File: src/rtl/instruction_fetch_unit_if.sv
// Fetch-stage bus: decode control, redirect, instruction memory port and IF/ID register.
// master = fetch unit, slave = surrounding pipeline and memory.
interface instruction_fetch_unit_if #(
  parameter int PC_WIDTH    = 32,
  parameter int INSTR_WIDTH = 37
);
  logic                   stall;
  logic                   redirect_valid;
  logic [PC_WIDTH-1:0]    redirect_target;
  logic                   imem_rd_en;
  logic [PC_WIDTH-1:0]    imem_addr;
  logic [INSTR_WIDTH-1:0] imem_rdata;
  logic                   if_id_valid;
  logic [INSTR_WIDTH-1:0] if_id_instruction;
  logic [PC_WIDTH-1:0]    if_id_pc;

  modport master (
    input  stall, redirect_valid, redirect_target, imem_rdata,
    output imem_rd_en, imem_addr, if_id_valid, if_id_instruction, if_id_pc
  );

  modport slave (
    output stall, redirect_valid, redirect_target, imem_rdata,
    input  imem_rd_en, imem_addr, if_id_valid, if_id_instruction, if_id_pc
  );
endinterface

File: src/rtl/instruction_fetch_unit.sv
// PC + 1-cycle imem fetch into IF/ID; fetch-to-IF/ID latency 2 cycles, redirect-to-valid 3.
// Decode stall holds IF/ID and parks the in-flight response in a one-entry skid buffer.
module instruction_fetch_unit #(
  parameter int                  PC_WIDTH    = 32,
  parameter int                  INSTR_WIDTH = 37,
  parameter logic [PC_WIDTH-1:0] RESET_PC    = '0
) (
  input logic                     clk,
  input logic                     reset,
  instruction_fetch_unit_if.master bus
);

  typedef struct packed {
    logic [INSTR_WIDTH-1:0] instr;
    logic [PC_WIDTH-1:0]    pc;
  } entry_t;

  localparam logic [PC_WIDTH-1:0] PC_ONE = PC_WIDTH'(1);

  logic [PC_WIDTH-1:0] pc_q, pc_d;
  logic [PC_WIDTH-1:0] req_pc_q, req_pc_d;
  logic                resp_pending_q, resp_pending_d;
  logic                if_id_valid_q, if_id_valid_d;
  logic                skid_valid_q, skid_valid_d;
  entry_t              if_id_q, if_id_d;
  entry_t              skid_q, skid_d;
  entry_t              resp_entry;
  logic                rd_en;

  assign rd_en      = !reset && !bus.stall && !bus.redirect_valid;
  assign resp_entry = '{instr: bus.imem_rdata, pc: req_pc_q};

  always_comb begin
    pc_d           = pc_q;
    req_pc_d       = req_pc_q;
    resp_pending_d = rd_en;
    if_id_valid_d  = if_id_valid_q;
    if_id_d        = if_id_q;
    skid_valid_d   = skid_valid_q;
    skid_d         = skid_q;

    if (rd_en) begin
      pc_d     = pc_q + PC_ONE;
      req_pc_d = pc_q;
    end

    if (bus.redirect_valid) begin
      // In-flight response is dropped; IF/ID payload may stay stale.
      pc_d           = bus.redirect_target;
      resp_pending_d = 1'b0;
      if_id_valid_d  = 1'b0;
      skid_valid_d   = 1'b0;
    end else if (resp_pending_q) begin
      if (!if_id_valid_q || !bus.stall) begin
        if_id_d       = resp_entry;
        if_id_valid_d = 1'b1;
      end else begin
        skid_d       = resp_entry;
        skid_valid_d = 1'b1;
      end
    end else if (skid_valid_q && !bus.stall) begin
      if_id_d       = skid_q;
      if_id_valid_d = 1'b1;
      skid_valid_d  = 1'b0;
    end else if (!bus.stall) begin
      if_id_valid_d = 1'b0;
    end
  end

  always_ff @(posedge clk) begin
    if (reset) begin
      pc_q           <= RESET_PC;
      req_pc_q       <= '0;
      resp_pending_q <= 1'b0;
      if_id_valid_q  <= 1'b0;
      if_id_q        <= '0;
      skid_valid_q   <= 1'b0;
      skid_q         <= '0;
    end else begin
      pc_q           <= pc_d;
      req_pc_q       <= req_pc_d;
      resp_pending_q <= resp_pending_d;
      if_id_valid_q  <= if_id_valid_d;
      if_id_q        <= if_id_d;
      skid_valid_q   <= skid_valid_d;
      skid_q         <= skid_d;
    end
  end

  assign bus.imem_rd_en        = rd_en;
  assign bus.imem_addr         = pc_q;
  assign bus.if_id_valid       = if_id_valid_q;
  assign bus.if_id_instruction = if_id_q.instr;
  assign bus.if_id_pc          = if_id_q.pc;

endmodule

File: src/flat_wrapper.sv
// flat-port wrapper written by rule: the top's interface ports become plain ports
module instruction_fetch_unit_flat 
#(
  parameter int                  PC_WIDTH    = 32,
  parameter int                  INSTR_WIDTH = 37,
  parameter logic [PC_WIDTH-1:0] RESET_PC    = '0
)
  (clk, reset, bus_stall, bus_redirect_valid, bus_redirect_target, bus_imem_rdata, bus_imem_rd_en, bus_imem_addr, bus_if_id_valid, bus_if_id_instruction, bus_if_id_pc);
  instruction_fetch_unit_if #(.PC_WIDTH(PC_WIDTH), .INSTR_WIDTH(INSTR_WIDTH)) bus_i ();
  input logic clk;
  input logic reset;
  input wire logic [$bits(bus_i.stall)-1:0] bus_stall;
  input wire logic [$bits(bus_i.redirect_valid)-1:0] bus_redirect_valid;
  input wire logic [$bits(bus_i.redirect_target)-1:0] bus_redirect_target;
  input wire logic [$bits(bus_i.imem_rdata)-1:0] bus_imem_rdata;
  output wire logic [$bits(bus_i.imem_rd_en)-1:0] bus_imem_rd_en;
  output wire logic [$bits(bus_i.imem_addr)-1:0] bus_imem_addr;
  output wire logic [$bits(bus_i.if_id_valid)-1:0] bus_if_id_valid;
  output wire logic [$bits(bus_i.if_id_instruction)-1:0] bus_if_id_instruction;
  output wire logic [$bits(bus_i.if_id_pc)-1:0] bus_if_id_pc;
  assign bus_i.stall = bus_stall;
  assign bus_i.redirect_valid = bus_redirect_valid;
  assign bus_i.redirect_target = bus_redirect_target;
  assign bus_i.imem_rdata = bus_imem_rdata;
  assign bus_imem_rd_en = bus_i.imem_rd_en;
  assign bus_imem_addr = bus_i.imem_addr;
  assign bus_if_id_valid = bus_i.if_id_valid;
  assign bus_if_id_instruction = bus_i.if_id_instruction;
  assign bus_if_id_pc = bus_i.if_id_pc;
  instruction_fetch_unit #(.PC_WIDTH(PC_WIDTH), .INSTR_WIDTH(INSTR_WIDTH), .RESET_PC(RESET_PC)) u_core (.clk(clk), .reset(reset), .bus(bus_i));
endmodule
File: config.mk
export PLATFORM = ihp-sg13g2
export DESIGN_NAME = instruction_fetch_unit_flat
export DESIGN_NICKNAME = d
export VERILOG_FILES = /design/src/rtl/instruction_fetch_unit_if.sv /design/src/rtl/instruction_fetch_unit.sv /design/src/flat_wrapper.sv
export SDC_FILE = /design/constraint.sdc
export NUM_CORES = 1
export LEC_CHECK = 0
export ABC_AREA = 0
export ABC_CLOCK_PERIOD_IN_PS = 1100
export BUFFER_PORTS_ARGS = -buffer_cell sg13g2_buf_1
export CORE_ASPECT_RATIO = 0.5
export CORE_MARGIN = 17
export CORE_UTILIZATION = 40
export CTS_BUF_LIST = sg13g2_buf_8
export CTS_CLUSTER_SIZE = 4
export DETAILED_ROUTE_END_ITERATION = 10
export PLACE_DENSITY = 0.65
export RECOVER_POWER = 25
export SLEW_MARGIN = 20
export SYNTH_ARGS = -nofsm -noshare
export SYNTH_HDL_FRONTEND = slang
export SYNTH_SLANG_ARGS = --single-unit
File: constraint.sdc
create_clock -name clk -period 1.1 [get_ports clk]
set_input_delay 0.055 -clock clk [delete_from_list [all_inputs] [get_ports clk]]
set_output_delay 0.055 -clock clk [all_outputs]
set_load 0.005 [all_outputs]
File: ihp-sg13g2_excerpts/config.mk
# From ihp-sg13g2/config.mk (excerpt)
# A value set with ?= is a default, which the design's own settings replace.
export DONT_USE_CELLS += \
sg13g2_lgcp_1 \
sg13g2_sighold \
sg13g2_slgcp_1 \
sg13g2_dfrbp_2
export IO_PLACER_V ?= Metal2
export IO_PLACER_H ?= Metal3
export MIN_ROUTING_LAYER    ?= Metal2
export MAX_ROUTING_LAYER    ?= Metal5
File: ihp-sg13g2_excerpts/tech.lef
# From ihp-sg13g2/lef/sg13g2_tech.lef (excerpt)
LAYER Metal2
  TYPE ROUTING ;
  DIRECTION VERTICAL ;
  PITCH 0.48 ;
  WIDTH 0.20 ;
END Metal2
LAYER Metal3
  TYPE ROUTING ;
  DIRECTION HORIZONTAL ;
  PITCH 0.42 ;
  WIDTH 0.20 ;
END Metal3
LAYER Metal4
  TYPE ROUTING ;
  DIRECTION VERTICAL ;
  PITCH 0.48 ;
  WIDTH 0.20 ;
END Metal4
LAYER Metal5
  TYPE ROUTING ;
  DIRECTION HORIZONTAL ;
  PITCH 0.42 ;
  WIDTH 0.20 ;
END Metal5
# From ihp-sg13g2/lef/sg13g2_stdcell.lef (excerpt)
SITE CoreSite
  CLASS CORE ;
  SIZE 0.48 BY 3.78 ;
END CoreSite
File: ihp-sg13g2_excerpts/setRC.tcl
# From ihp-sg13g2/setRC.tcl (excerpt)
# Resistance in kohm and capacitance in pF, per um of wire. Final timing uses extracted values instead.
set_layer_rc -layer Metal2 -resistance 2.53519E-03 -capacitance 1.69121E-04
set_layer_rc -layer Metal3 -resistance 1.54329E-03 -capacitance 1.82832E-04
set_layer_rc -layer Metal4 -resistance 6.31424E-04 -capacitance 1.66454E-04
set_layer_rc -layer Metal5 -resistance 6.84051E-04 -capacitance 8.57431E-05
set_wire_rc -signal -resistance 2.07259E-03 -capacitance 1.73072E-04
set_wire_rc -clock -resistance 2.48603E-03 -capacitance 1.44812E-04
File: ihp-sg13g2_excerpts/cells.lib
/* An excerpt, not the whole library; the values are those that the flow read. It holds, for a
   selection of cell families, the type with the most instances after synthesis (run 1). It also
   covers part of the worst setup path after layout (run 1). Delay tables are given for some arcs of
   that path, cut to the rows and columns near its slews and loads. Of an arc's conditions, only
   those that set its delay on the path are kept. Further tables are examples, with their first few
   index points only. Everything else is left out. */
/* ihp-sg13g2/lib/sg13g2_stdcell_typ_1p20V_25C.lib */
library (sg13g2_stdcell_typ_1p20V_25C) {
  delay_model : table_lookup;
  capacitive_load_unit (1,pf);
  leakage_power_unit : "1pW";
  time_unit : "1ns";
  voltage_unit : "1V";
  input_threshold_pct_fall : 50;
  input_threshold_pct_rise : 50;
  nom_temperature : 25;
  nom_voltage : 1.2;
  output_threshold_pct_fall : 50;
  output_threshold_pct_rise : 50;
  slew_lower_threshold_pct_fall : 20;
  slew_lower_threshold_pct_rise : 20;
  slew_upper_threshold_pct_fall : 80;
  slew_upper_threshold_pct_rise : 80;
  operating_conditions (sg13g2_stdcell_typ_1p20V_25C) {
    process : 1;
    temperature : 25;
    voltage : 1.2;
  }
  lu_table_template (TIMING_DELAY_7x7ds1) {
    variable_1 : input_net_transition;
    variable_2 : total_output_net_capacitance;
  }
  power_lut_template (passive_POWER_7x1ds1) {
    variable_1 : input_transition_time;
  }
  cell (sg13g2_a21oi_1) {
    area : 9.072;
    cell_leakage_power : 114.477;
    pin (Y) {
      direction : "output";
      function : "!((A1*A2)+B1)";
    }
    pin (A1) {
      direction : "input";
      capacitance : 0.00301392;
      rise_capacitance : 0.00298592;
      fall_capacitance : 0.00304192;
    }
    pin (A2) {
      direction : "input";
      capacitance : 0.00304949;
      rise_capacitance : 0.00309582;
      fall_capacitance : 0.00300316;
    }
    pin (B1) {
      direction : "input";
      capacitance : 0.00287829;
      rise_capacitance : 0.0029488;
      fall_capacitance : 0.00280779;
    }
  }
  cell (sg13g2_buf_1) {
    area : 7.2576;
    cell_leakage_power : 110.317;
    pin (X) {
      direction : "output";
      function : "A";
    }
    pin (A) {
      direction : "input";
      capacitance : 0.00226339;
      rise_capacitance : 0.00229273;
      fall_capacitance : 0.00223405;
    }
  }
  cell (sg13g2_buf_2) {
    area : 9.072;
    pin (X) {
      direction : "output";
      function : "A";
      timing () {
        related_pin : "A";
        timing_sense : positive_unate;
        timing_type : combinational;
        cell_rise (TIMING_DELAY_7x7ds1) {
          index_1 ("0.0186, 0.0966");
          index_2 ("0.001, 0.0468, 0.078");
          values ( \
            "0.0560683, 0.126202, 0.169967", \
            "0.0935084, 0.164723, 0.20844" \
          );
        }
      }
    }
    pin (A) {
      direction : "input";
      capacitance : 0.00261926;
      rise_capacitance : 0.002663;
      fall_capacitance : 0.00257552;
    }
  }
  cell (sg13g2_buf_8) {
    area : 23.5872;
    pin (X) {
      direction : "output";
      function : "A";
      timing () {
        related_pin : "A";
        timing_sense : positive_unate;
        timing_type : combinational;
        cell_rise (TIMING_DELAY_7x7ds1) {
          index_1 ("0.0186, 0.0966, 0.174");
          index_2 ("0.001, 0.1872, 0.312");
          values ( \
            "0.0558704, 0.128711, 0.172578", \
            "0.0936785, 0.167695, 0.211413", \
            "0.118276, 0.194256, 0.23788" \
          );
        }
      }
    }
    pin (A) {
      direction : "input";
      capacitance : 0.00856578;
      rise_capacitance : 0.00870885;
      fall_capacitance : 0.00842272;
    }
  }
  cell (sg13g2_dfrbpq_1) {
    area : 48.9888;
    cell_leakage_power : 510.516;
    pin (Q) {
      direction : "output";
      function : "IQ";
      timing () {
        related_pin : "CLK";
        timing_sense : non_unate;
        timing_type : rising_edge;
        cell_rise (TIMING_DELAY_7x7ds1) {
          index_1 ("0.0186, 0.0966");
          index_2 ("0.001, 0.0234");
          values ( \
            "0.156312, 0.221556", \
            "0.193883, 0.259702" \
          );
        }
      }
    }
    pin (CLK) {
      direction : "input";
      capacitance : 0.00276968;
      rise_capacitance : 0.00296935;
      fall_capacitance : 0.00253673;
      internal_power () {
        rise_power (passive_POWER_7x1ds1) {
          index_1 ("0.0186, 0.0966, 0.174");
          values ( \
            "0.0110468, 0.0106605, 0.0106869" \
          );
        }
      }
    }
    pin (D) {
      direction : "input";
      capacitance : 0.00141962;
      rise_capacitance : 0.00140953;
      fall_capacitance : 0.00142972;
    }
    pin (RESET_B) {
      direction : "input";
      capacitance : 0.00508666;
      rise_capacitance : 0.00509659;
      fall_capacitance : 0.00507838;
    }
    ff (IQ,IQN) {
      clear : "RESET_B'";
      clocked_on : "CLK";
      next_state : "D";
    }
  }
  cell (sg13g2_nand2_1) {
    area : 7.2576;
    cell_leakage_power : 81.2456;
    pin (Y) {
      direction : "output";
      function : "!(A*B)";
    }
    pin (A) {
      direction : "input";
      capacitance : 0.00288593;
      rise_capacitance : 0.00292764;
      fall_capacitance : 0.00284422;
    }
    pin (B) {
      direction : "input";
      capacitance : 0.00297812;
      rise_capacitance : 0.00309603;
      fall_capacitance : 0.0028602;
    }
  }
  cell (sg13g2_nand3_1) {
    area : 9.072;
    pin (Y) {
      direction : "output";
      function : "!(A*B*C)";
      timing () {
        related_pin : "B";
        timing_sense : negative_unate;
        timing_type : combinational;
        cell_fall (TIMING_DELAY_7x7ds1) {
          index_1 ("0.0186, 0.0966");
          index_2 ("0.001, 0.0234, 0.039");
          values ( \
            "0.0533148, 0.188643, 0.281644", \
            "0.0793009, 0.223065, 0.316535" \
          );
        }
      }
    }
    pin (A) {
      direction : "input";
      capacitance : 0.00287977;
      rise_capacitance : 0.00291574;
      fall_capacitance : 0.0028438;
    }
    pin (B) {
      direction : "input";
      capacitance : 0.00300949;
      rise_capacitance : 0.00311491;
      fall_capacitance : 0.00290407;
    }
    pin (C) {
      direction : "input";
      capacitance : 0.00297917;
      rise_capacitance : 0.00310025;
      fall_capacitance : 0.00285809;
    }
  }
  cell (sg13g2_nor2_1) {
    area : 7.2576;
    cell_leakage_power : 82.9235;
    pin (Y) {
      direction : "output";
      function : "!(A+B)";
    }
    pin (A) {
      direction : "input";
      capacitance : 0.00304068;
      rise_capacitance : 0.00301218;
      fall_capacitance : 0.00306918;
    }
    pin (B) {
      direction : "input";
      capacitance : 0.00291906;
      rise_capacitance : 0.00299277;
      fall_capacitance : 0.00284534;
    }
  }
  cell (sg13g2_nor4_2) {
    area : 21.7728;
    pin (Y) {
      direction : "output";
      function : "!(A+B+C+D)";
      timing () {
        related_pin : "D";
        timing_sense : negative_unate;
        timing_type : combinational;
        cell_rise (TIMING_DELAY_7x7ds1) {
          index_1 ("0.0186, 0.0966");
          index_2 ("0.001, 0.0468");
          values ( \
            "0.0622659, 0.339914", \
            "0.0865372, 0.365531" \
          );
        }
      }
    }
    pin (A) {
      direction : "input";
      capacitance : 0.00575888;
      rise_capacitance : 0.00569235;
      fall_capacitance : 0.0058254;
    }
    pin (B) {
      direction : "input";
      capacitance : 0.00571716;
      rise_capacitance : 0.00569981;
      fall_capacitance : 0.0057345;
    }
    pin (C) {
      direction : "input";
      capacitance : 0.00567206;
      rise_capacitance : 0.00570015;
      fall_capacitance : 0.00564397;
    }
    pin (D) {
      direction : "input";
      capacitance : 0.00553397;
      rise_capacitance : 0.00571868;
      fall_capacitance : 0.00534926;
    }
  }
  cell (sg13g2_o21ai_1) {
    area : 9.072;
    pin (Y) {
      direction : "output";
      function : "!((A1+A2)*B1)";
      timing () {
        related_pin : "A2";
        timing_sense : negative_unate;
        timing_type : combinational;
        cell_rise (TIMING_DELAY_7x7ds1) {
          index_1 ("0.0186, 0.0966, 0.174");
          index_2 ("0.001, 0.0234");
          values ( \
            "0.0584838, 0.216364", \
            "0.0878974, 0.251992", \
            "0.108542, 0.286795" \
          );
        }
      }
    }
    pin (A1) {
      direction : "input";
      capacitance : 0.00337155;
      rise_capacitance : 0.00346418;
      fall_capacitance : 0.00327892;
    }
    pin (A2) {
      direction : "input";
      capacitance : 0.0033406;
      rise_capacitance : 0.00352754;
      fall_capacitance : 0.00315366;
    }
    pin (B1) {
      direction : "input";
      capacitance : 0.00320963;
      rise_capacitance : 0.00329962;
      fall_capacitance : 0.00311964;
    }
  }
  cell (sg13g2_xor2_1) {
    area : 14.5152;
    pin (X) {
      direction : "output";
      function : "(A^B)";
      timing () {
        related_pin : "B";
        timing_sense : positive_unate;
        timing_type : combinational;
        when : "!A";
        cell_fall (TIMING_DELAY_7x7ds1) {
          index_1 ("0.0186, 0.0966");
          index_2 ("0.001, 0.0234");
          values ( \
            "0.0809645, 0.141876", \
            "0.112178, 0.174534" \
          );
        }
      }
    }
    pin (A) {
      direction : "input";
      capacitance : 0.00574527;
      rise_capacitance : 0.00581365;
      fall_capacitance : 0.00567688;
    }
    pin (B) {
      direction : "input";
      capacitance : 0.00513561;
      rise_capacitance : 0.00521677;
      fall_capacitance : 0.00505445;
    }
  }
}
==> Cells and area after synthesis (run 1), for the excerpt's cell types <==
{ "synth_cell_usage": {"columns": ["lib_cell", "count", "area_um2"], "rows": [
  ["nand2_1", 231, 1676.5],
  ["dfrbpq_1", 205, 10042.7],
  ["nor2_1", 151, 1095.9],
  ["a21oi_1", 101, 916.3],
  ["buf_1", 71, 515.3],
  ["o21ai_1", 51, 462.7],
  ["xor2_1", 18, 261.3],
  ["nand3_1", 18, 163.3],
  ["buf_2", 15, 136.1],
  ["nor4_2", 1, 21.8],
  ["types not in the excerpt (19)", 209, 2652.6],
  ["total", 1071, 17944.3]
]} }

==> Cell delays on the worst setup path of the routed design (run 1) <==
Extracted parasitics: loads include the wires, and delays are computed at the effective capacitance, not at the whole load.
{ "layout_path_start": {"path_type": "register to register", "launch_clk_at_ns": 0.2918} }
{ "layout_path_arcs": {"columns": ["lib_cell", "pins", "edges", "input_wire_delay_ns", "input_transition_ns", "fanout", "load_cap_pF", "arc_delay_ns"], "rows": [
  ["dfrbpq_1", "CLK->Q", "rise->rise", 0.0000, 0.0257, 2, 0.0084, 0.1812],
  ["nand4_1", "C->Y", "rise->fall", 0.0001, 0.0439, 1, 0.0173, 0.2176],
  ["buf_4", "A->X", "fall->fall", 0.0004, 0.2161, 2, 0.0107, 0.1412],
  ["nor4_2", "D->Y", "fall->rise", 0.0001, 0.0316, 1, 0.0108, 0.1258],
  ["buf_8", "A->X", "rise->rise", 0.0001, 0.1530, 8, 0.0473, 0.1301],
  ["buf_2", "A->X", "rise->rise", 0.0006, 0.0409, 3, 0.0151, 0.0884],
  ["nand3_1", "B->Y", "rise->fall", 0.0000, 0.0416, 1, 0.0059, 0.0911],
  ["xor2_1", "B->X", "fall->fall", 0.0000, 0.0860, 1, 0.0044, 0.1172],
  ["o21ai_1", "A2->Y", "fall->rise", 0.0000, 0.0564, 1, 0.0018, 0.0783]
]} }
{ "layout_capture": {"arrival_time_ns": 1.4641, "t_required_ns": 1.2686, "path_slack_ns": -0.1956} }

==> results of run 1 <==
synthesized netlist by cell type (3+ instances only):
master / number / area share
nand2_1: 231 / 0.093
dfrbpq_1: 205 / 0.56
nor2_1: 151 / 0.061
a21oi_1: 101 / 0.051
nor3_1: 75 / 0.038
buf_1: 71 / 0.029
mux2_1: 69 / 0.070
o21ai_1: 51 / 0.026
nand3_1: 18 / 0.0091
xor2_1: 18 / 0.015
nand4_1: 16 / 0.0097
buf_2: 15 / 0.0076
xnor2_1: 9 / 0.0073
inv_1: 7 / 0.0021
and2_1: 4 / 0.0020
nor2b_1: 4 / 0.0020
and3_1: 3 / 0.0021
nand2b_1: 3 / 0.0015
nor3_2: 3 / 0.0027
nor4_1: 3 / 0.0018
state kept, by name, indices dropped and copies added (netlist names):
signal,count
u_core.bus.if_id_pc,32
u_core.req_pc_q,32
u_core.bus.if_id_valid,1
u_core.skid_valid_q,1
u_core.resp_pending_q,1
u_core.bus.imem_addr,32
u_core.skid_q,69
u_core.bus.if_id_instruction,37
layer usage:
| layer | track usage | up-vias |
|---|---|---|
| Metal5 | 0 | - |
| Metal4 | 0 | 0 |
| Metal3 | 0.1258 | 118 |
| Metal2 | 0.2207 | 4023 |
| Metal1 | - | 4801 |
area by class of cell:
class / instances / share of cell area
Timing Repair Buffer: 444 / 0.1815
Inverter: 7 / 0.001517
Tie cell: 205 / 0.05922
Multi-Input combinational cell: 770 / 0.2928
Sequential cell: 205 / 0.4004
Clock inverter: 16 / 0.003539
Clock buffer: 65 / 0.06102
worst paths after layout:
kind	from	cells past startpoint	end
hold / removal	bus_redirect_target[30]	5	u_core.bus.imem_addr[30]
setup reg to reg	u_core.bus.imem_addr[7]	8	u_core.bus.imem_addr[20]
setup / recovery	u_core.bus.imem_addr[7]	8	u_core.bus.imem_addr[20]
hold reg to reg	u_core.skid_q[44]	2	u_core.skid_q[44]
timing repair:
action | in CTS | in global routing
endpoints found under the setup margin | 105 | 133
pin swaps | 17 | 16
endpoints found under the hold margin | 66 | 0
gates resized for setup | 23 | 37
hold buffers | 66 | 0
setup buffers | 4 | 16
per-stage QoR:
| step | utilization | hold slack [ns] |
|---|---|---|
| 4_1_cts | 0.5627 | 0.02428 |
| 3_5_place_dp | 0.4978 | 0.2354 |
| 6_report | 0.5699 | 0.08713 |
| 5_1_grt | 0.5699 | 0.04019 |
| 3_3_place_gp | 0.4978 | 0.2390 |
| 2_1_floorplan | - | 0.1506 |
worst max-delay path: cells and delay by family (launching register included):
family,cells,cell delay (ns)
compound gates,1,0.08
buf+inv,3,0.36
flops,1,0.18
simple gates,3,0.44
xor+xnor,1,0.12
cell families (layout without fill, tap and decap cells):
group,Yosys count,after routing,synth area share
muxes,69,69,0.06977
xor gates and xnor gates,27,27,0.02184
other,1,205,0.0004045
AOI/OAI and AO/OA,156,156,0.07947
and+or+nand+nor,518,518,0.2288
DFF,205,205,0.5597
buffers and inverters,95,532,0.04004
power groups by stage:
stage | Combinational [mW] | Clock, mW | Sequential [mW]
final | 1.06 | 6.78 | 10.4
after global routing | 1.18 | 7.22 | 10.4
after detailed placement | 0.868 | 0 | 10.5
after global placement | 0.860 | 0 | 10.5
after CTS | 1.03 | 6.84 | 10.4
after floorplan | 0.451 | 0 | 10.5
==> out/results.md, run 1 <==
| Quantity | Value | Unit |
| --- | --- | --- |
| Run status | finished, violations left | - |
| Violated checks | negative setup slack | - |
| Most frequently used flop master after synthesis | dfrbpq_1 | - |
| Switching fraction of total power | 0.1675 | - |
| Internal power contribution | 15.20 | mW |
| Area after DPL | 21940 | sq um |
| Routed WL | 39.48 | mm |
| Delay of the slowest cell on the worst path | 0.22 | ns |
| Time the worst path needs with I/O delays and setup | 1.296 | ns |
| Amount of wire on Metal4 after detailed routing | 614 | microns |
| Switching power summed over all nets | 3.058 | mW |
| DRC errors left | 0 | - |
| H-tree levels | 3 | - |
| Number of antenna violations at the first check in global routing | 0 | - |
| Number of max-slew violations in the final report | 0 | - |
| Most used cells in the layout excluding fill and tap cells | buf_1, nand2_1, tiehi | - |
| Routed Metal3 length | 15.85 | mm |
| Critical Path, Cell by Cell | nand4_1 > buf_4 > nor4_2 > buf_8 > buf_2 > nand3_1 > xor2_1 > o21ai_1 | - |
| Layout overhead on the synthesized area | 40.01 | % |
| Skew final | 0.007371 | ns |
| IR Drop Worst-Case VDD | 23680 | uV |
| Worst-margin pin slew | 0.2986 | ns |
| First-pass iteration count of the detailed router | 5 | - |
| Final GP Congestion | 0.4842 | - |
| Register area | 10060 | sq um |
| All-layer global routing usage | 0.08387 | - |
| Average cell area after synthesis | 16.75 | sq um |
| Placed insts | 1548 | - |
| Worst setup slack after layout | -0.1956 | ns |
| Power Density | 726.7 | nW/um^2 |
| Global-route wire length before repair | 62.02 | mm |
| Crit path arrival time | 1.46 | ns |
| Final count of negative-setup-slack endpoints | 21 | - |
| CTS Buf Count | 61 | - |
| F_max | 771.9 | MHz |
| Die H | 183.8 | microns |
| Most frequent standard cell in the layout excluding fill and tap cells | buf_1 | - |
| Critical path startpoint category | flip-flop | - |
| Count of cell types in the netlist | 29 | - |
| Number of nets in the finished design | 1767 | - |
| Length of routed wiring on Metal2 | 23.02 | mm |
| Leakage Power | 1328 | nW |
| Logic pwr share | 0.058 | - |
| Via count of the first global-routing pass | 9357 | - |
| Relative slew slack | 0.8809 | - |
| I/O Buffers | 175 | - |
| Type of the worst setup path | reg -> reg | - |
| Post-synthesis sequential area ratio | 0.5597 | - |
| Classification of the worst-slack hold path | in -> reg | - |
| Maximum capacitance violations | 0 | - |
| Multi-input gate area | 7356 | sq um |
| Crit end category | flip-flop | - |
| Flop pwr share | 0.570 | - |
| Initial Util | 0.4070 | - |
| Reg-to-reg slack, setup | -0.20 | ns |
| Tap Cells | 0 | - |
| Clock tree root buffer cell | buf_8 | - |
| Maximum count of clock buffers along a single path | 3 | - |
| Uppermost layer routed | Metal4 | - |
| Clock network latency to the later pin of the worst-skew pair | 0.30 | ns |
| Netlist area before placement | 17940 | sq um |
| Max-fanout violation count | 0 | - |
| Number of sinks on the clock net | 205 | - |
| Row Count | 39 | - |
| Number of instances in the synthesized netlist | 1071 | - |
| Proportion of layout cells with a drive suffix above 1 | 0.1174 | - |
| Final TNS setup | -2.750 | ns |
| Total vias in the final route | 8942 | - |
| Clock network power share | 0.371 | - |
| Die ar. | 61290 | sq um |
| Total congestion overflow | 0 | - |
| Critical path required time | 1.27 | ns |
| Inserted Diodes | 0 | - |
| Fillers | 2432 | - |
| Final cell count without fillers | 1712 | - |
| Pin count of the biggest net entering global routing | 9 | - |
| Unrepaired setup endpoints after global routing | yes | - |
| Yosys warning total | 1 | - |
| Routed wire length per instance | 23.06 | microns |
| CTS tree | done | - |
| Total non-filler cell area in the finished layout | 25120 | sq um |
| Critical-path maximum fanout | 8 | - |
| Part of the cycle the worst path needs | 1.178 | - |
| Worst-case setup slack after placement | -0.2000 | ns |
| Via-to-Cell Ratio | 5.223 | - |
| I/O pins | 176 | - |
| Max stage delay cell, worst path | nand4_1 | - |
| Final count of hold timing violations | 0 | - |
| Placed wire-length estimate | 29.98 | mm |
| Post-synthesis sequential element count | 205 | - |
| Clk pin slew, worst setup/hold paths | 0.03 | ns |
| Horizontal die dimension | 333.5 | microns |
| Standard cell core area | 44080 | sq um |
| Remaining antenna violation count | 0 | - |
| Iteration-0 DRC count of the detailed router | 459 | - |
| Total power draw | 18.26 | mW |
Note: power is estimated with default switching activity, not from simulation.
==> run 2: changes to the inputs <==
--- a/config.mk
+++ b/config.mk
@@ -5,7 +5,7 @@
 export SDC_FILE = /design/constraint.sdc
 export NUM_CORES = 1
 export LEC_CHECK = 0
-export ABC_AREA = 0
+export ABC_AREA = 1
 export ABC_CLOCK_PERIOD_IN_PS = 1100
 export BUFFER_PORTS_ARGS = -buffer_cell sg13g2_buf_1
 export CORE_ASPECT_RATIO = 0.5
@@ -14,7 +14,7 @@
 export CTS_BUF_LIST = sg13g2_buf_8
 export CTS_CLUSTER_SIZE = 4
 export DETAILED_ROUTE_END_ITERATION = 10
-export PLACE_DENSITY = 0.65
+export PLACE_DENSITY = 0.66
 export RECOVER_POWER = 25
 export SLEW_MARGIN = 20
 export SYNTH_ARGS = -nofsm -noshare
==> out/results.md, run 2 <==
| Quantity | Value | Unit | Delta |
| --- | --- | --- | --- |
| Netlist area before placement | 17620 | sq um | was 17940 sq um |
| Register area | 10050 | sq um | was 10060 sq um |
| Number of max-slew violations in the final report | 0 | - | unchanged |
| Clock network power share | 0.368 | - | was 0.371 |
| I/O Buffers | 175 | - | unchanged |
| Number of flip-flops under the largest register name | 69 | - | unchanged |
| Launching point of the worst reg2reg path | u_core.bus.imem_addr[1] | - | was u_core.bus.imem_addr[7] |
| Total vias in the final route | 9349 | - | was 8942 |
| Worst-margin pin slew | 0.1829 | ns | was 0.2986 ns |
| F_max | 434.4 | MHz | was 771.9 MHz |
| Maximum capacitance violations | 0 | - | unchanged |
| Crit path arrival time | 2.47 | ns | was 1.46 ns |
| Critical path required time | 1.27 | ns | about the same |
| Max-fanout violation count | 0 | - | unchanged |
| Logic pwr share | 0.058 | - | about the same |
| Post-synthesis sequential area ratio | 0.5701 | - | was 0.5597 |
| I/O pins | 176 | - | unchanged |
| Tap Cells | 0 | - | unchanged |
| Die H | 182.4 | microns | was 183.8 microns |
| Count leader, synth | o21ai_1 | - | was nand2_1 |
| Number of nets in the finished design | 1859 | - | was 1767 |
| Most used cells in the layout excluding fill and tap cells | buf_1, o21ai_1, tiehi | - | was buf_1, nand2_1, tiehi |
| Leakage Power | 1259 | nW | was 1328 nW |
| Type of the worst setup path | reg -> reg | - | unchanged |
| Skew final | 0.01022 | ns | was 0.007371 ns |
| Clock tree root buffer cell | buf_8 | - | unchanged |
| Pin count of the biggest net entering global routing | 9 | - | unchanged |
| Violated checks | negative setup slack | - | unchanged |
| Count of cell types in the netlist | 20 | - | was 29 |
| CTS Buf Count | 61 | - | unchanged |
| Internal power contribution | 15.12 | mW | was 15.20 mW |
| All-layer global routing usage | 0.08192 | - | was 0.08387 |
| Most frequent standard cell in the layout excluding fill and tap cells | buf_1 | - | unchanged |
| Iteration-0 DRC count of the detailed router | 485 | - | was 459 |
| Number of antenna violations at the first check in global routing | 0 | - | unchanged |
| Proportion of layout cells with a drive suffix above 1 | 0.1159 | - | was 0.1174 |
| Fillers | 2352 | - | was 2432 |
| Time the worst path needs with I/O delays and setup | 2.302 | ns | was 1.296 ns |
| Top cells by area in the synthesized netlist | dfrbpq_1, o21ai_1, a21oi_1 | - | was dfrbpq_1, nand2_1, mux2_1 |
| Biggest area consumer among synthesized cells | dfrbpq_1 | - | unchanged |
| Critical Path Source | u_core.bus.imem_addr[1] | - | was u_core.bus.imem_addr[7] |
| Via-to-Cell Ratio | 5.208 | - | was 5.223 |
| DRC errors left | 0 | - | unchanged |
| H-tree levels | 3 | - | unchanged |
| Power Density | 735.7 | nW/um^2 | was 726.7 nW/um^2 |
| Final GP Congestion | 0.4906 | - | was 0.4842 |
| Part of the cycle the worst path needs | 2.093 | - | was 1.178 |
| Placed wire-length estimate | 29.43 | mm | was 29.98 mm |
| Average cell area after synthesis | 15.39 | sq um | was 16.75 sq um |
| Total power draw | 18.12 | mW | was 18.26 mW |
| Switching fraction of total power | 0.1655 | - | was 0.1675 |
| Routed wire length per instance | 21.40 | microns | was 23.06 microns |
| Hold path start | bus_redirect_target[29] | - | was bus_redirect_target[30] |
| Worst-case setup slack after placement | -1.067 | ns | was -0.2000 ns |
| IR Drop Worst-Case VDD | 10010 | uV | was 23680 uV |
| Critical path startpoint category | flip-flop | - | unchanged |
| Most frequently used flop master after synthesis | dfrbpq_1 | - | unchanged |
| Final count of negative-setup-slack endpoints | 25 | - | was 21 |
| Post-synthesis sequential element count | 205 | - | unchanged |
| Number of instances in the synthesized netlist | 1145 | - | was 1071 |
| Post-synth top area share | 0.5701 | - | was 0.5597 |
| Switching power summed over all nets | 3.000 | mW | was 3.058 mW |
| Multi-input gate area | 5980 | sq um | was 7356 sq um |
| Clk pin slew, worst setup/hold paths | 0.03 | ns | about the same |
| Critical-path maximum fanout | 5 | - | was 8 |
| Relative slew slack | 0.9271 | - | was 0.8809 |
| Run status | finished, violations left | - | unchanged |
| Flop pwr share | 0.575 | - | was 0.570 |
| Final TNS setup | -19.17 | ns | was -2.750 ns |
| Crit end category | flip-flop | - | unchanged |
| Final count of hold timing violations | 0 | - | unchanged |
| Clock network latency to the later pin of the worst-skew pair | 0.29 | ns | was 0.30 ns |
| Layout overhead on the synthesized area | 39.84 | % | was 40.01% |
| Maximum count of clock buffers along a single path | 3 | - | unchanged |
| Global-route wire length before repair | 60.48 | mm | was 62.02 mm |
| Register name with the most flops | u_core.skid_q | - | unchanged |
| Initial Util | 0.4141 | - | was 0.4070 |
| CTS tree | done | - | unchanged |
| Number of sinks on the clock net | 205 | - | unchanged |
| Worst setup slack after layout | -1.202 | ns | was -0.1956 ns |
| Via count of the first global-routing pass | 9566 | - | was 9357 |
| Die ar. | 60330 | sq um | was 61290 sq um |
| Remaining antenna violation count | 0 | - | unchanged |
| Inserted Diodes | 0 | - | unchanged |
| Core Util, Final | 0.5791 | - | was 0.5699 |
| Top post-synthesis cells by count | o21ai_1, dfrbpq_1, inv_1, a21oi_1, nand2_1 | - | was nand2_1, dfrbpq_1, nor2_1, a21oi_1, nor3_1 |
| Horizontal die dimension | 330.8 | microns | was 333.5 microns |
| Total congestion overflow | 0 | - | unchanged |
| Unrepaired setup endpoints after global routing | yes | - | unchanged |
| First-pass iteration count of the detailed router | 4 | - | was 5 |
| Classification of the worst-slack hold path | in -> reg | - | unchanged |
| Standard cell core area | 42540 | sq um | was 44080 sq um |
| Routed WL | 38.41 | mm | was 39.48 mm |
| Row Count | 38 | - | was 39 |
| Yosys warning total | 1 | - | unchanged |
## run 2: changes by cell type after synthesis, moves of 72 or more
cell     previous run  this run
nor3_1             75         2
nand2_1           231       110
nor2_1            151        17
o21ai_1            51       238
a21oi_1           101       173
inv_1               7       194
## run 2: final cells by class
class / count / share of cell area
clock buffer: 65 / 0.06224
inverter: 194 / 0.04397
clock inverter: 7 / 0.001620
multi-input combinational: 659 / 0.2428
tie: 205 / 0.06040
sequential: 205 / 0.4079
timing repair buffer: 460 / 0.1811
## run 2: routing by layer
layer / GRT usage / share of wire / up-vias / wire length (microns)
Metal5: 0 / 0 / - / 0
Metal4: 0.001764 / 0.036 / 0 / 1378
Metal2: 0.2223 / 0.59 / 4084 / 22830
Metal1: - / - / 5059 / -
Metal3: 0.1149 / 0.37 / 206 / 14210
## run 2: worst paths after layout
check	to	slack, ns	cells after the start
max	u_core.bus.imem_addr[24]	-1.20	18
min	u_core.bus.imem_addr[29]	0.03	3
max reg2reg	u_core.bus.imem_addr[24]	-1.20	18
min reg2reg	u_core.bus.if_id_instruction[17]	0.28	2
## run 2: repair_timing
action,in CTS,in global routing
pin swaps,13,33
setup buffers,24,20
hold endpoints to repair,52,1
gates resized for setup,25,70
endpoints found under the setup margin,48,120
hold buffers,52,1
## run 2: cell families after synthesis
| group | count (synthesis) | share of synthesized area |
|---|---|---|
| AOI/OAI and AO/OA | 443 | 0.2316 |
| buffers and inverters | 280 | 0.09538 |
| DFF | 205 | 0.5701 |
| other | 1 | 0.0004120 |
| and+or+nand+nor | 216 | 0.1025 |
## run 2: power groups by stage
stage	sequential [mW]	clock [mW]	combinational [mW]
after floorplan	10.5	0	0.444
after global routing	10.4	7.14	1.17
after detailed placement	10.5	0	0.874
after global placement	10.5	0	0.857
after CTS	10.4	6.76	1.00
final	10.4	6.66	1.05
## run 2: through the flow
stage,std cells,hold slack (ns),area (sq um)
after floorplan,1349,0.1109,19100
after global placement,1652,0.2645,21640
after detailed placement,1652,0.2721,21640
after CTS,1798,0.002756,24330
after global routing,1795,0.009051,24630
final,1795,0.02898,24630
## run 2: critical path, stage by stage, from the launching register on
cell and delay, ns:
dfrbpq_2 0.19, nand2_2 0.06, nor3_2 0.11, buf_1 0.10, nand4_1 0.16, nor3_2 0.12
nand4_1 0.18, nor3_2 0.12, nand4_1 0.19, nor3_2 0.17, nand4_1 0.14, buf_2 0.12
nor3_2 0.09, buf_2 0.13, buf_1 0.09, inv_2 0.04, buf_1 0.06, nand3_1 0.04
a21oi_1 0.07
==> run 3: changes to the inputs <==
--- a/config.mk
+++ b/config.mk
@@ -7,16 +7,17 @@
 export LEC_CHECK = 0
 export ABC_AREA = 1
 export ABC_CLOCK_PERIOD_IN_PS = 1100
-export BUFFER_PORTS_ARGS = -buffer_cell sg13g2_buf_1
 export CORE_ASPECT_RATIO = 0.5
 export CORE_MARGIN = 17
 export CORE_UTILIZATION = 40
 export CTS_BUF_LIST = sg13g2_buf_8
 export CTS_CLUSTER_SIZE = 4
 export DETAILED_ROUTE_END_ITERATION = 10
-export PLACE_DENSITY = 0.66
+export DONT_BUFFER_PORTS = 1
+export PLACE_DENSITY = 0.61
 export RECOVER_POWER = 25
-export SLEW_MARGIN = 20
+export SETUP_SLACK_MARGIN = 0.3
+export SLEW_MARGIN = 25
 export SYNTH_ARGS = -nofsm -noshare
 export SYNTH_HDL_FRONTEND = slang
 export SYNTH_SLANG_ARGS = --single-unit
==> out/results.md, run 3 (same netlist as run 2, synthesis figures left out) <==
| Quantity | Value | Unit | Delta |
| --- | --- | --- | --- |
| Leakage Power | 1232 | nW | was 1259 nW |
| Final count of negative-setup-slack endpoints | 34 | - | was 25 |
| Power Density | 693.4 | nW/um^2 | was 735.7 nW/um^2 |
| Total congestion overflow | 0 | - | unchanged |
| Via count of the first global-routing pass | 9364 | - | was 9566 |
| Type of the worst setup path | reg -> reg | - | unchanged |
| Row Count | 38 | - | unchanged |
| Flop pwr share | 0.573 | - | was 0.575 |
| F_max | 464.8 | MHz | was 434.4 MHz |
| Skew final | 0.008167 | ns | was 0.01022 ns |
| Global-route wire length before repair | 62.82 | mm | was 60.48 mm |
| Most used cells in the layout excluding fill and tap cells | o21ai_1, tiehi, dfrbpq_1 | - | was buf_1, o21ai_1, tiehi |
| Placed wire-length estimate | 28.32 | mm | was 29.43 mm |
| Proportion of layout cells with a drive suffix above 1 | 0.2034 | - | was 0.1159 |
| Number of nets in the finished design | 1744 | - | was 1859 |
| Tap Cells | 0 | - | unchanged |
| Reg-to-reg slack, setup | -1.05 | ns | was -1.20 ns |
| DRC errors left | 0 | - | unchanged |
| Number of flip-flops under the largest register name | 69 | - | unchanged |
| Time the worst path needs with I/O delays and setup | 2.152 | ns | was 2.302 ns |
| IR Drop Worst-Case VDD | 20340 | uV | was 10010 uV |
| Number of antenna violations at the first check in global routing | 0 | - | unchanged |
| Clock tree root buffer cell | buf_8 | - | unchanged |
| Uppermost layer routed | Metal4 | - | unchanged |
| Remaining antenna violation count | 0 | - | unchanged |
| First-pass iteration count of the detailed router | 4 | - | unchanged |
| Die H | 182.4 | microns | unchanged |
| CTS tree | done | - | unchanged |
| Internal power contribution | 15.14 | mW | was 15.12 mW |
| Die ar. | 60330 | sq um | unchanged |
| Launching point of the worst reg2reg path | u_core.bus.imem_addr[1] | - | unchanged |
| Number of sinks on the clock net | 205 | - | unchanged |
| Worst-margin pin slew | 0.1898 | ns | was 0.1829 ns |
| Crit path arrival time | 2.33 | ns | was 2.47 ns |
| Switching power summed over all nets | 3.074 | mW | was 3.000 mW |
| Worst hold slack after final layout | -0.1863 | ns | was 0.02898 ns |
| Final GP Congestion | 0.4902 | - | was 0.4906 |
| Critical path required time | 1.28 | ns | was 1.27 ns |
| Maximum capacitance violations | 0 | - | unchanged |
| Clock network latency to the later pin of the worst-skew pair | 0.30 | ns | was 0.29 ns |
| Amount of wire on Metal4 after detailed routing | 1.114 | mm | was 1.378 mm |
| Run status | finished, violations left | - | unchanged |
| Layout overhead on the synthesized area | 49.16 | % | was 39.84% |
| Register name with the most flops | u_core.skid_q | - | unchanged |
| Via-to-Cell Ratio | 5.479 | - | was 5.208 |
| H-tree levels | 3 | - | unchanged |
| Crit end category | flip-flop | - | unchanged |
| Horizontal die dimension | 330.8 | microns | unchanged |
| Logic depth of the worst register-to-register path | 17 | - | was 18 |
| Unrepaired setup endpoints after global routing | yes | - | unchanged |
| Worst-case setup slack after placement | -0.9879 | ns | was -1.067 ns |
| Relative slew slack | 0.9243 | - | was 0.9271 |
| Classification of the worst-slack hold path | in -> reg | - | unchanged |
| Length of routed wiring on Metal2 | 23.59 | mm | was 22.83 mm |
| Switching fraction of total power | 0.1687 | - | was 0.1655 |
| Worst Hold Depth | 1 | - | was 3 |
| Total power draw | 18.22 | mW | was 18.12 mW |
| CTS Buf Count | 61 | - | unchanged |
| Critical Path Source | u_core.bus.imem_addr[1] | - | unchanged |
| Total vias in the final route | 9237 | - | was 9349 |
| Fillers | 2124 | - | was 2352 |
| Standard cell core area | 42540 | sq um | unchanged |
| Inserted Diodes | 0 | - | unchanged |
| Worst setup slack after layout | -1.052 | ns | was -1.202 ns |
| Final count of hold timing violations | 32 | - | was 0 |
| Clock network power share | 0.371 | - | was 0.368 |
| Routed WL | 41.11 | mm | was 38.41 mm |
| Routed wire length per instance | 24.38 | microns | was 21.40 microns |
| Clk pin slew, worst setup/hold paths | 0.03 | ns | about the same |
| Pin count of the biggest net entering global routing | 35 | - | was 9 |
| I/O Buffers | 0 | - | was 175 |
| Max-fanout violation count | 0 | - | unchanged |
| All-layer global routing usage | 0.08614 | - | was 0.08192 |
| RR Endpoint | u_core.bus.imem_addr[27] | - | was u_core.bus.imem_addr[24] |
| Maximum count of clock buffers along a single path | 3 | - | unchanged |
| Critical path startpoint category | flip-flop | - | unchanged |
| Initial Util | 0.4141 | - | unchanged |
| Part of the cycle the worst path needs | 1.956 | - | was 2.093 |
| Routed Metal3 length | 16.40 | mm | was 14.21 mm |
| Violated checks | negative hold slack, negative setup slack | - | was negative setup slack |
| Number of max-slew violations in the final report | 0 | - | unchanged |
| Worst Setup EP | u_core.bus.imem_addr[27] | - | was u_core.bus.imem_addr[24] |
| Most frequent standard cell in the layout excluding fill and tap cells | o21ai_1 | - | was buf_1 |
| I/O pins | 176 | - | unchanged |
| Critical-path maximum fanout | 3 | - | was 5 |
| Logic pwr share | 0.056 | - | was 0.058 |
| Iteration-0 DRC count of the detailed router | 515 | - | was 485 |
## run 3: how the worst min path moves through the flow
| stage | startpoint | end |
|---|---|---|
| 6_report | reset | u_core.bus.imem_addr[28] |
| 5_1_grt | reset | u_core.bus.imem_addr[1] |
| 4_1_cts | reset | u_core.bus.imem_addr[1] |
| 3_5_place_dp | reset | u_core.bus.imem_addr[1] |
| 3_3_place_gp | bus_stall | u_core.resp_pending_q |
| 2_1_floorplan | bus_stall | u_core.resp_pending_q |
## run 3: stage by stage
step                instance area, sq um  utilization  setup TNS (ns)  cells  hold slack [ns]
floorplan                          19900            -          -12.62   1349           0.1109
global placement                   20590       0.4840          -13.15   1466           0.1235
detailed placement                 20610       0.4845          -14.39   1469           0.1229
CTS                                25710       0.6044          -15.20   1659          -0.2078
global route                       26280       0.6177          -27.30   1686          -0.2172
finish                             26280       0.6177          -16.76   1686          -0.1863
## run 3: cell type report
class / instances / area [sq um] / share of cell area
clock inverters: 13 / 72.58 / 0.002762
tie cells: 205 / 1488 / 0.05662
clock buffers: 65 / 1533 / 0.05835
repair buffers: 345 / 5665 / 0.2156
multi-input cells: 659 / 6372 / 0.2425
flip-flops and latches: 205 / 10050 / 0.3825
inverters: 194 / 1096 / 0.04171
## run 3: repair_timing
item                                   4_1_cts  5_1_grt
setup endpoints to repair                  166      205
cloned                                       0        0
hold buffers                                41        2
endpoints found under the hold margin      107       34
pin swaps                                   61       48
setup buffers                               71       20
gates resized for setup                    246       54
## run 3: power groups by stage
stage / clock network [mW] / registers [mW] / logic, mW
global placement: 0 / 10.5 / 0.687
global route: 7.19 / 10.4 / 1.13
CTS: 6.82 / 10.4 / 0.969
finish: 6.75 / 10.4 / 1.03
detailed placement: 0 / 10.5 / 0.700
floorplan: 0 / 10.5 / 0.507
## run 3: worst max-delay path, cell delays in order, from the launching register on
cell and delay, ns:
dfrbpq_2 0.18, nand2_2 0.06, nor3_2 0.09, nand4_1 0.19, nor3_2 0.13, nand4_1 0.17
nor3_2 0.12, nand4_1 0.17, nor3_2 0.16, nand2_2 0.09, nor2_2 0.07, nand3_1 0.12
nor3_2 0.14, buf_2 0.12, nand2_2 0.05, buf_1 0.08, nand3_1 0.04, a21oi_1 0.06
## run 3: per-layer routing
metal   vias to the layer above  track usage
Metal3                      198       0.1294
Metal1                     4854            -
Metal4                        0            0
Metal5                        -            0
Metal2                     4185       0.2248
